**src/rtl/store_buffer.sv**
```systemverilog
// Store buffer: FIFO of pending CPU stores drained to memory, with load hazard handling.
// Define STORE_FWD_EN to forward matching loads from the youngest buffered store instead of stalling.
module store_buffer #(
   parameter int DEPTH = 4
) (
   input  logic        clk_i,
   input  logic        reset_ni,
   input  logic [31:0] cpu_data_addr_i,
   input  logic [31:0] cpu_data_wdata_i,
   input  logic        cpu_data_re_i,
   input  logic        cpu_data_we_i,
   output logic [31:0] cpu_data_rdata_o,
   output logic        cpu_stall_o,
   output logic [31:0] mem_addr_o,
   output logic [31:0] mem_wdata_o,
   output logic        mem_req_o,
   input  logic        mem_gnt_i,
   output logic [31:0] mem_raddr_o,
   input  logic [31:0] mem_rdata_i,
   output logic        empty_o
);

   localparam int AW = (DEPTH > 1) ? $clog2(DEPTH) : 1;
   localparam logic [AW:0] FULL_CNT = (AW+1)'(DEPTH);

   logic [AW-1:0]    head_reg;
   logic [AW-1:0]    tail_reg;
   logic [AW:0]      count_reg;
   logic [DEPTH-1:0] valid_reg;
   logic [31:0]      addr_mem [DEPTH];
   logic [31:0]      data_mem [DEPTH];

   logic             full;
   logic             push;
   logic             pop;
   logic             load;
   logic             hit;
   logic [DEPTH-1:0] match;

   assign full = (count_reg == FULL_CNT);
   // A store arriving while full is blocked for the whole cycle, even if a pop frees a slot.
   assign push = cpu_data_we_i && !full;
   assign pop  = (count_reg != '0) && mem_gnt_i;
   assign load = cpu_data_re_i && !cpu_data_we_i;

   for (genvar gi = 0; gi < DEPTH; gi++) begin : g_match
      assign match[gi] = valid_reg[gi] && (addr_mem[gi] == cpu_data_addr_i);
   end

   assign hit = |match;

   always_ff @(posedge clk_i or negedge reset_ni) begin
      if (!reset_ni) begin
         head_reg  <= '0;
         tail_reg  <= '0;
         count_reg <= '0;
         valid_reg <= '0;
      end else begin
         if (pop) begin
            head_reg            <= head_reg + 1'b1;
            valid_reg[head_reg] <= 1'b0;
         end
         if (push) begin
            tail_reg            <= tail_reg + 1'b1;
            valid_reg[tail_reg] <= 1'b1;
         end
         case ({push, pop})
            2'b10:   count_reg <= count_reg + 1'b1;
            2'b01:   count_reg <= count_reg - 1'b1;
            default: count_reg <= count_reg;
         endcase
      end
   end

   // Entry payload carries no reset; only the valid state matters after reset.
   always_ff @(posedge clk_i) begin
      if (push) begin
         addr_mem[tail_reg] <= cpu_data_addr_i;
         data_mem[tail_reg] <= cpu_data_wdata_i;
      end
   end

   assign mem_req_o   = (count_reg != '0);
   assign mem_addr_o  = addr_mem[head_reg];
   assign mem_wdata_o = data_mem[head_reg];
   assign mem_raddr_o = cpu_data_addr_i;
   assign empty_o     = (count_reg == '0);

`ifdef STORE_FWD_EN
   logic [31:0] fwd_data;

   // Walk from oldest to youngest so the last match seen is the youngest store.
   always_comb begin
      logic [AW-1:0] idx;
      fwd_data = '0;
      idx      = head_reg;
      for (int k = 0; k < DEPTH; k++) begin
         idx = head_reg + AW'(k);
         if (match[idx]) begin
            fwd_data = data_mem[idx];
         end
      end
   end

   assign cpu_stall_o      = cpu_data_we_i && full;
   assign cpu_data_rdata_o = !load ? 32'h0 : (hit ? fwd_data : mem_rdata_i);
`else
   // Memory would return stale data while a matching store is still buffered.
   assign cpu_stall_o      = (cpu_data_we_i && full) || (load && hit);
   assign cpu_data_rdata_o = load ? mem_rdata_i : 32'h0;
`endif

endmodule
```
**config.mk**
```make
export PLATFORM = ihp-sg13g2
export DESIGN_NAME = store_buffer
export DESIGN_NICKNAME = d
export VERILOG_FILES = /design/src/rtl/store_buffer.sv
export SDC_FILE = /design/constraint.sdc
export NUM_CORES = 1
export LEC_CHECK = 0
export ABC_AREA = 1
export BUFFER_PORTS_ARGS = -buffer_cell sg13g2_buf_2
export CORE_ASPECT_RATIO = 2
export CORE_UTILIZATION = 55
export DETAILED_ROUTE_END_ITERATION = 10
export PLACE_DENSITY_LB_ADDON = 0.2
export SYNTH_ARGS = -nofsm -noshare
export SYNTH_HDL_FRONTEND = slang
export SYNTH_SLANG_ARGS = --single-unit
```
**constraint.sdc**
```tcl
create_clock -name clk_i -period 2.1 [get_ports clk_i]
set_input_delay 0.21 -clock clk_i [delete_from_list [all_inputs] [get_ports clk_i]]
set_output_delay 0.21 -clock clk_i [all_outputs]
set_load 0.1 [all_outputs]
```
==> impl_metrics.csv, run 1 <==
group,metric,value,unit
outcome,status,"finished, final reports clean",
worst_setup_path,worstPathRequired,1890,ps
logic_synthesis,synth_area_leaders,"dfrbpq_1 (49%), nand2_1 (11%), o21ai_1 (9.5%)",
cts,cts_tree,"built",
sta,slew-limit-headroom,87.7,%
cells_and_area,nNetsFinal,2283,
power_and_ir_drop,internal_power,16.1,mW
floorplan,fp-row-count,82,
global_routing,antenna_found_initial,0,
worst_setup_path,cpPeakStageDelay,280,ps
cts,clk_latency,260,ps
power_and_ir_drop,power_frac_comb,37.4,%
power_and_ir_drop,switching_power,10.1,mW
job,cap_viol_max_count,0,
floorplan,die-area,66400,µm²
worst_setup_path,cpMostUsedCell,"nand2_1",
worst_setup_path,arrival,1690,ps
cells_and_area,drive_above_1_share,17.8,%
floorplan,initial_core_util,55.7,%
worst_setup_path,crit_chain,"xnor2_1 -> nand3_1 -> nor2_1 -> nand2_1 -> nor3_1 -> nor2_1 -> nand2_1 -> nand2_1 -> nand2_1 -> buf_4",
sta,setup_viol,0,
sta,tightestPinTransition,308,ps
cts,cts_setup_buffers,0,
routing,vias_per_cell,5.93,
logic_synthesis,synth.distinct_cells,25,
worst_setup_path,cp_slowest_cell,"xnor2_1",
logic_synthesis,ys_warn_count,1,
routing,dr.pass1.iters,4,
floorplan,die_w,191,µm
global_routing,grt_pass1_wl,90800,µm
placement,port_buffers,231,
routing,postRouteAntennaNets,0,
logic_synthesis,synthCells,1643,
power_and_ir_drop,power_frac_seq,43.3,%
worst_setup_path,worstReg2RegStart,"count_reg[0]",
global_routing,grt_max_degree,9,
logic_synthesis,synth-seq-cells,267,
routing,vias,12978,
cts,cts_sinks,267,
placement,place_congestion,0.535,
logic_synthesis,netlist_area,26800,µm²
global_routing,grt_pass1_vias,12309,
sta,period_share,90.5,%
worst_setup_path,r2r-end,"data_mem[1][0]",
logic_synthesis,synth_top_area_share,48.7,%
cells_and_area,num_antenna_cells,0,
floorplan,dieHeight,347,µm
global_routing,overflow,0,
floorplan,pin_count,232,
routing,route.detailed.drc,0,
cts,hold_buffers,0,
cells_and_area,n_fill_cell,2505,
floorplan,nWellTaps,0,
hold_path,hp-class,"in2async",
cts,htree_levels,3,
worst_setup_path,worstPathMaxFanout,3,
sta,drv_fanout,0,
routing,routed_wl,62000,µm
logic_synthesis,synth_area_leader_cell,"dfrbpq_1",
sta,fin_crit,1900,ps
logic_synthesis,syn_area_per_cell,16.3,µm²
cts,clk_pin_slew_worst_paths,20,ps
cts,cts_root_buffer,"buf_16",
worst_setup_path,rrSetupSlack,600,ps
placement,dp_hpwl,49800,µm
routing,drt_iter0_markers,982,
worst_setup_path,cp-startpoint,"addr_mem[2][4]",
worst_setup_path,path_class,"reg2out",
cells_and_area,syn_to_final_growth,16.2,%
power_and_ir_drop,p_sw_share,38.6,%
sta,fmax,0.526,GHz
worst_setup_path,r2r_cells,10,
cts,cts_buffer_depth,3,
sta,rsz0062_at_grt,"false",
worst_setup_path,endpoint,"cpu_stall_o",
sta,skew,4.62,ps
sta,finalHoldViolCount,0,
global_routing,grt_use_total,12.1,%
cts,numCtsBuffers,43,
power_and_ir_drop,p_clk_share,19.3,%
cts,ctsResizeCount,0,
logic_synthesis,synth-seq-area-share,48.7,%
routing,avgRoutedWirePerCell,28.3,µm
floorplan,core_area,48200,µm²
power_and_ir_drop,cellLeakagePower,1250,nW
sta,finalSetupTns,0,ps
sta,drv_slew,0,
power_and_ir_drop,powerDensity,843,nW/µm²
placement,placed_cells,2137,
power_and_ir_drop,vdd_drop_max,12100,µV
worst_setup_path,start_kind,"flip-flop",
worst_setup_path,end_kind,"primary output",
cells_and_area,stdcell_count,2187,
==> power groups by stage <==
stage	clock network, mW	logic [mW]	registers [mW]
after detailed placement	0	9.81	11.4
after global routing	5.28	10.5	11.6
after global placement	0	9.71	11.4
after floorplan	0	8.26	10.9
after CTS	5.10	9.87	11.4
final	5.08	9.82	11.4
==> Yosys cell counts <==
library cell / number
nor3_1: 9
nor2b_1: 42
buf_16: 39
inv_4: 10
xnor2_1: 31
xor2_1: 27
inv_8: 2
nor2_2: 1
nand3_1: 16
dfrbpq_1: 267
buf_2: 24
inv_1: 76
a22oi_1: 135
nor2_1: 72
nand2b_1: 24
tiehi: 1
nand2_1: 424
buf_4: 7
o21ai_1: 282
buf_8: 29
nand4_1: 3
a21oi_1: 4
inv_2: 20
buf_1: 43
nand2_2: 55
==> cell type report <==
| cell class | instances | area [µm²] | area share [%] |
|---|---|---|---|
| clock buffers | 50 | 2270 | 7.27 |
| inverters | 108 | 704 | 2.26 |
| multi-input cells | 1125 | 9970 | 32.0 |
| flip-flops and latches | 267 | 13100 | 41.9 |
| tie cells | 256 | 1860 | 5.95 |
| repair buffers | 381 | 3320 | 10.6 |
==> per-stage QoR <==
| step | setup slack (ps) | power (mW) | hold slack [ps] | utilization, % | area (µm²) |
|---|---|---|---|---|---|
| final | 199 | 26.3 | 145 | 64.7 | 31200 |
| after detailed placement | 276 | 21.2 | 282 | 60.0 | 28900 |
| after global routing | 11.7 | 27.4 | 109 | 64.7 | 31200 |
| after global placement | 257 | 21.1 | 277 | 60.0 | 28900 |
| after floorplan | 719 | 19.2 | 266 | - | 28700 |
| after CTS | 45.5 | 26.3 | 109 | 64.7 | 31200 |
==> layout by cell type (no fill, tap or decap), types with 20 or more instances in the layout <==
cell	instances
buf_16	50
nor2b_1	42
buf_1	130
buf_2	243
dfrbpq_1	267
tiehi	256
xor2_1	27
a22oi_1	135
nand2_2	55
inv_1	76
nand2b_1	24
inv_2	20
xnor2_1	31
o21ai_1	282
nand2_1	424
nor2_1	72
==> critical path, delay by kind of cell, from the launching register on <==
family        cells  cell delay (ps)
xor+xnor          1              280
buf+inv           1              170
flops             1              220
simple gates      8              750
==> worst min-delay path by stage <==
stage                         start  slack, ps  depth (start not counted)         endpoint
global placement    data_mem[1][23]        280                          2  data_mem[1][23]
global route               reset_ni        110                          1     count_reg[2]
CTS                        reset_ni        110                          1     count_reg[0]
detailed placement   data_mem[2][2]        280                          2   data_mem[2][2]
finish                     reset_ni        140                          1     count_reg[2]
floorplan           data_mem[1][15]        270                          2  data_mem[1][15]
==> layer usage <==
layer   track usage (%)  up-vias  routed length [µm]
Metal5                0        -                  36
Metal4             2.18        2                6770
Metal3             15.2      625               22600
Metal2             33.0     5928               32600
Metal1                -     6423                   -
==> logic make-up after synthesis <==
group | share of synthesized area [%]
flip-flops | 48.7
other | 0.0270
buffers and inverters | 14.1
AND/OR/NAND/NOR | 18.9
XOR/XNOR | 3.14
AO/OA/AOI/OAI | 15.1
Note: power is estimated with default switching activity, not from simulation.
==> inputs of run 2 (changes only) <==
--- a/config.mk
+++ b/config.mk
@@ -8,7 +8,7 @@
 export ABC_AREA = 1
 export BUFFER_PORTS_ARGS = -buffer_cell sg13g2_buf_2
 export CORE_ASPECT_RATIO = 2
-export CORE_UTILIZATION = 55
+export CORE_UTILIZATION = 25
 export DETAILED_ROUTE_END_ITERATION = 10
 export PLACE_DENSITY_LB_ADDON = 0.2
 export SYNTH_ARGS = -nofsm -noshare
==> impl_metrics.csv, run 2 (synthesized netlist as in run 1, its figures left out) <==
group,metric,value,unit
routing,vias_per_cell,5.86,
sta,skew,7.91,ps
cts,cts_sinks,267,
power_and_ir_drop,p_sw_share,38.8,%
power_and_ir_drop,powerDensity,864,nW/µm²
cts,clk_latency,280,ps
global_routing,use_metal4,0.644,%
sta,tightestPinTransition,384,ps
global_routing,grt_max_degree,9,
routing,dr.pass1.iters,5,
cts,hold_buffers,0,
hold_path,hp-class,"in2async",
power_and_ir_drop,cellLeakagePower,4820,nW
global_routing,busiest_layer,"Metal2",
cells_and_area,ff_latch_area,13100,µm²
sta,fin_crit,1890,ps
worst_setup_path,start_kind,"flip-flop",
global_routing,grt_util_metal3,9.00,%
routing,postRouteAntennaNets,0,
cells_and_area,nNetsFinal,2307,
power_and_ir_drop,vdd_drop_max,15600,µV
floorplan,fp-row-count,122,
power_and_ir_drop,p_clk_share,18.8,%
routing,routed_wl,75600,µm
cts,numCtsBuffers,43,
cells_and_area,syn_to_final_growth,19.0,%
sta,slew-limit-headroom,84.7,%
cells_and_area,layout_common_cells,"nand2_1 (421), o21ai_1 (282), dfrbpq_1 (265)",
placement,dp_hpwl,62000,µm
placement,place_congestion,0.535,
cells_and_area,mostFrequentLayoutCell,"nand2_1",
power_and_ir_drop,internal_power,16.9,mW
cts,cts_root_buffer,"buf_16",
routing,drt_iter0_markers,882,
routing,route.detailed.drc,0,
global_routing,grt_use_total,7.39,%
sta,finalHoldViolCount,0,
cts,cts_buffer_depth,3,
floorplan,die_w,267,µm
cts,clk_pin_slew_worst_paths,30,ps
worst_setup_path,worstPathMaxFanout,8,
floorplan,nWellTaps,0,
cts,htree_levels,3,
power_and_ir_drop,power_frac_seq,41.1,%
sta,period_share,89.8,%
worst_setup_path,worstPathRequired,1890,ps
routing,avgRoutedWirePerCell,34.2,µm
sta,layout_setup_ws,215,ps
global_routing,use_metal2,21.3,%
floorplan,core_area,107000,µm²
placement,place_ws,26.2,ps
sta,fmax,0.530,GHz
power_and_ir_drop,switching_power,10.7,mW
sta,setup_viol,0,
worst_setup_path,end_kind,"primary output",
outcome,status,"finished, final reports clean",
cells_and_area,n_fill_cell,7302,
cts,cts_tree,"built",
power_and_ir_drop,power_frac_comb,40.1,%
floorplan,die-area,133000,µm²
floorplan,initial_core_util,25.2,%
global_routing,overflow,0,
worst_setup_path,arrival,1680,ps
placement,port_buffers,231,
global_routing,grt_pass1_vias,12803,
sta,drv_slew,0,
job,cap_viol_max_count,0,
floorplan,dieHeight,498,µm
cells_and_area,num_antenna_cells,0,
routing,vias,12947,
power_and_ir_drop,finalPower,27.6,mW
sta,drv_fanout,0,
global_routing,antenna_found_initial,2,
cells_and_area,drive_above_1_share,18.7,%
cells_and_area,utilization,30.0,%
sta,rsz0062_at_grt,"false",
cells_and_area,multi_input_area,10000,µm²
floorplan,pin_count,232,
worst_setup_path,path_class,"reg2out",
global_routing,grt_pass1_wl,108000,µm
[run 2: power groups by stage]
stage	Combinational, mW	Sequential [mW]	Clock (mW)
detailed placement	11.2	11.4	0
floorplan	8.26	10.9	0
finish	11.1	11.4	5.19
global placement	11.2	11.4	0
global route	12.0	11.6	5.45
CTS	11.2	11.4	5.26
[run 2: area by class of cell]
| class | instances | share of cell area [%] |
|---|---|---|
| Inverter | 108 | 2.20 |
| Tie cell | 256 | 5.81 |
| Timing Repair Buffer | 405 | 12.7 |
| Multi-Input combinational cell | 1125 | 31.3 |
| Sequential cell | 267 | 40.9 |
| Clock buffer | 50 | 7.10 |
[run 2: per-layer routing]
layer	wire [µm]	vias to the layer above
Metal1	-	6483
Metal2	44800	6108
Metal3	26300	356
Metal4	4550	0
Metal5	0	-
[run 2: final timing paths]
check                                      from               to  slack (ps)  depth (start not counted)
min                                    reset_ni     count_reg[2]         140                          1
max reg2reg                        count_reg[0]  addr_mem[1][21]         570                          9
min in group clk_i         cpu_data_wdata_i[31]  data_mem[3][31]         170                          3
max in group asynchronous              reset_ni      head_reg[1]        1640                          2
max                                 head_reg[0]    mem_addr_o[3]         210                          7
min reg2reg                     data_mem[3][22]  data_mem[3][22]         290                          2
[run 2: what timing repair did]
action,CTS,global route
gates cloned,0,0
setup buffers,0,2
pin swaps,4,7
endpoints found under the setup margin,1,7
gates resized for setup,8,2
[run 2: stage by stage]
step | instance area (µm²) | TNS, ps | hold WS [ps] | cells
after CTS | 32000 | 0 | 85.0 | 2210
final | 32000 | 0 | 138 | 2211
after floorplan | 28700 | 0 | 266 | 1898
after detailed placement | 29700 | 0 | 282 | 2160
after global routing | 32000 | 0 | 69.2 | 2211
after global placement | 29700 | -12.6 | 278 | 2160
[run 2: critical path: stages, from the launching register on]
cell      delay [ps]
dfrbpq_1         210
nor2_1           170
buf_8            140
buf_1            230
buf_2            230
a22oi_1          140
nand2_1           70
buf_2            220
==> inputs of run 3 (changes only) <==
==> constraint.sdc (replaced) <==
create_clock -name clk_i -period 2.1 [get_ports clk_i]
set_input_delay 0 -clock clk_i [delete_from_list [all_inputs] [get_ports clk_i]]
set_output_delay 0 -clock clk_i [all_outputs]
set_load 0.1 [all_outputs]
==> impl_metrics.csv, run 3 (synthesized netlist as in run 1, its figures left out) <==
group,metric,value,unit
global_routing,grt_use_total,7.25,%
cts,cts_root_buffer,"buf_16",
floorplan,die_w,267,µm
global_routing,grt_util_metal3,8.96,%
routing,route.detailed.drc,0,
outcome,status,"finished, final reports clean",
global_routing,grt_pass1_wl,106000,µm
cts,clk_pin_slew_worst_paths,30,ps
power_and_ir_drop,powerDensity,832,nW/µm²
power_and_ir_drop,internal_power,16.3,mW
routing,vias,13021,
cts,cts_buffer_depth,3,
sta,drv_slew,0,
worst_setup_path,worstPathMaxFanout,5,
hold_path,hp-class,"in2reg",
floorplan,fp-row-count,122,
cts,numCtsBuffers,43,
power_and_ir_drop,power_frac_comb,38.3,%
floorplan,initial_core_util,25.2,%
global_routing,grt_max_degree,9,
placement,place_congestion,0.536,
cts,cts_setup_buffers,0,
sta,finalSetupTns,0,ps
worst_setup_path,cpPeakStageDelay,340,ps
global_routing,grt_pass1_vias,12878,
floorplan,nWellTaps,0,
routing,routed_wl,74500,µm
floorplan,die-area,133000,µm²
cts,cts_tree,"built",
floorplan,pin_count,232,
power_and_ir_drop,cellLeakagePower,4810,nW
routing,dr.pass1.iters,4,
global_routing,overflow,0,
global_routing,busiest_layer,"Metal2",
sta,setup_viol,0,
cts,cts_sinks,267,
routing,postRouteAntennaNets,0,
sta,skew,9.56,ps
placement,port_buffers,231,
sta,period_share,87.9,%
cts,htree_levels,3,
global_routing,antenna_found_initial,1,
cells_and_area,layout_common_cells,"nand2_1 (424), o21ai_1 (282), dfrbpq_1 (267)",
power_and_ir_drop,vdd_drop_max,41300,µV
worst_setup_path,cpMostUsedCell,"nand2_1",
cells_and_area,num_antenna_cells,0,
worst_setup_path,cp_slowest_cell,"dlygate4sd3_1",
routing,drt_iter0_markers,904,
sta,tightestPinTransition,401,ps
power_and_ir_drop,switching_power,10.5,mW
global_routing,use_metal4,0.503,%
sta,fmax,0.542,GHz
floorplan,core_area,107000,µm²
floorplan,dieHeight,498,µm
sta,slew-limit-headroom,84.0,%
sta,rsz0062_at_grt,"false",
job,cap_viol_max_count,0,
routing,vias_per_cell,5.78,
cells_and_area,syn_to_final_growth,20.0,%
sta,fin_crit,1850,ps
placement,dp_hpwl,60500,µm
worst_setup_path,end_kind,"primary output",
cells_and_area,mostFrequentLayoutCell,"nand2_1",
worst_setup_path,start_kind,"input pin",
worst_setup_path,crit_chain,"dlygate4sd3_1 -> buf_2 -> inv_2 -> buf_1 -> nand2_1 -> o21ai_1 -> nor2_1 -> nand2_1 -> nor2_1 -> nand2_1 -> nor2_1 -> nor2_1 -> nand2_1 -> nand2_1 -> nand2_1 -> buf_4",
cells_and_area,drive_above_1_share,17.3,%
global_routing,use_metal2,20.9,%
worst_setup_path,rrSetupSlack,420,ps
cts,clk_latency,280,ps
power_and_ir_drop,p_clk_share,19.4,%
sta,finalHoldViolCount,0,
cells_and_area,nNetsFinal,2347,
worst_setup_path,worstPathRequired,2100,ps
worst_setup_path,arrival,1850,ps
sta,drv_fanout,0,
sta,hold_ws,43.2,ps
worst_setup_path,path_class,"in2out",
power_and_ir_drop,p_sw_share,39.2,%
power_and_ir_drop,power_frac_seq,42.3,%
routing,avgRoutedWirePerCell,33.1,µm
## run 3: final timing paths
path                                     startpoint              end  cells past startpoint
worst max register to register         count_reg[0]  addr_mem[2][20]                      9
worst min register to register      data_mem[3][24]  data_mem[3][24]                      2
worst max-delay path            cpu_data_addr_i[14]      cpu_stall_o                     16
worst min-delay path            cpu_data_addr_i[30]  addr_mem[2][30]                      3
min in group asynchronous                  reset_ni     count_reg[2]                      2
max in group asynchronous                  reset_ni     valid_reg[3]                      3
## run 3: timing repair
item | in CTS | in global routing
hold endpoints to repair | 199 | 7
endpoints found under the setup margin | 0 | 1
resized for setup | 0 | 1
hold buffers | 55 | 2
## run 3: stage by stage
| step | worst slack, ps | instance area (µm²) | total power, mW | util (%) | cells |
|---|---|---|---|---|---|
| finish | 254 | 32200 | 26.8 | 30.2 | 2251 |
| detailed placement | 359 | 29000 | 21.8 | 27.2 | 2144 |
| global placement | 404 | 29000 | 21.7 | 27.2 | 2144 |
| CTS | 80.7 | 32200 | 27.1 | 30.2 | 2249 |
| floorplan | 930 | 28700 | 19.2 | - | 1898 |
| global route | 9.80 | 32200 | 28.2 | 30.2 | 2251 |
## run 3: final cells by class
type | count | area (µm²)
fillers | 7260 | 74500
flip-flops and latches | 267 | 13100
multi-input cells | 1125 | 9970
repair buffers | 445 | 4340
clock buffers | 50 | 2270
tie cells | 256 | 1860
inverters | 108 | 704
## run 3: power by group through the flow
| stage | sequential [mW] | clock (mW) | combinational, mW |
|---|---|---|---|
| detailed placement | 11.4 | 0 | 10.4 |
| global route | 11.6 | 5.46 | 11.2 |
| global placement | 11.4 | 0 | 10.3 |
| floorplan | 10.9 | 0 | 8.26 |
| CTS | 11.4 | 5.27 | 10.5 |
| finish | 11.4 | 5.19 | 10.3 |
## run 3: routing by layer
layer | share of wire, % | wire length (µm)
Metal3 | 35 | 25800
Metal5 | 0 | 0
Metal2 | 59 | 44000
Metal4 | 6.3 | 4680
## run 3: worst max-delay path, delay by kind of cell
family / cells / cell delay [ps]
AND/OR/NAND/NOR: 10 / 940
buffers and inverters: 5 / 800
AO/OA/AOI/OAI: 1 / 80
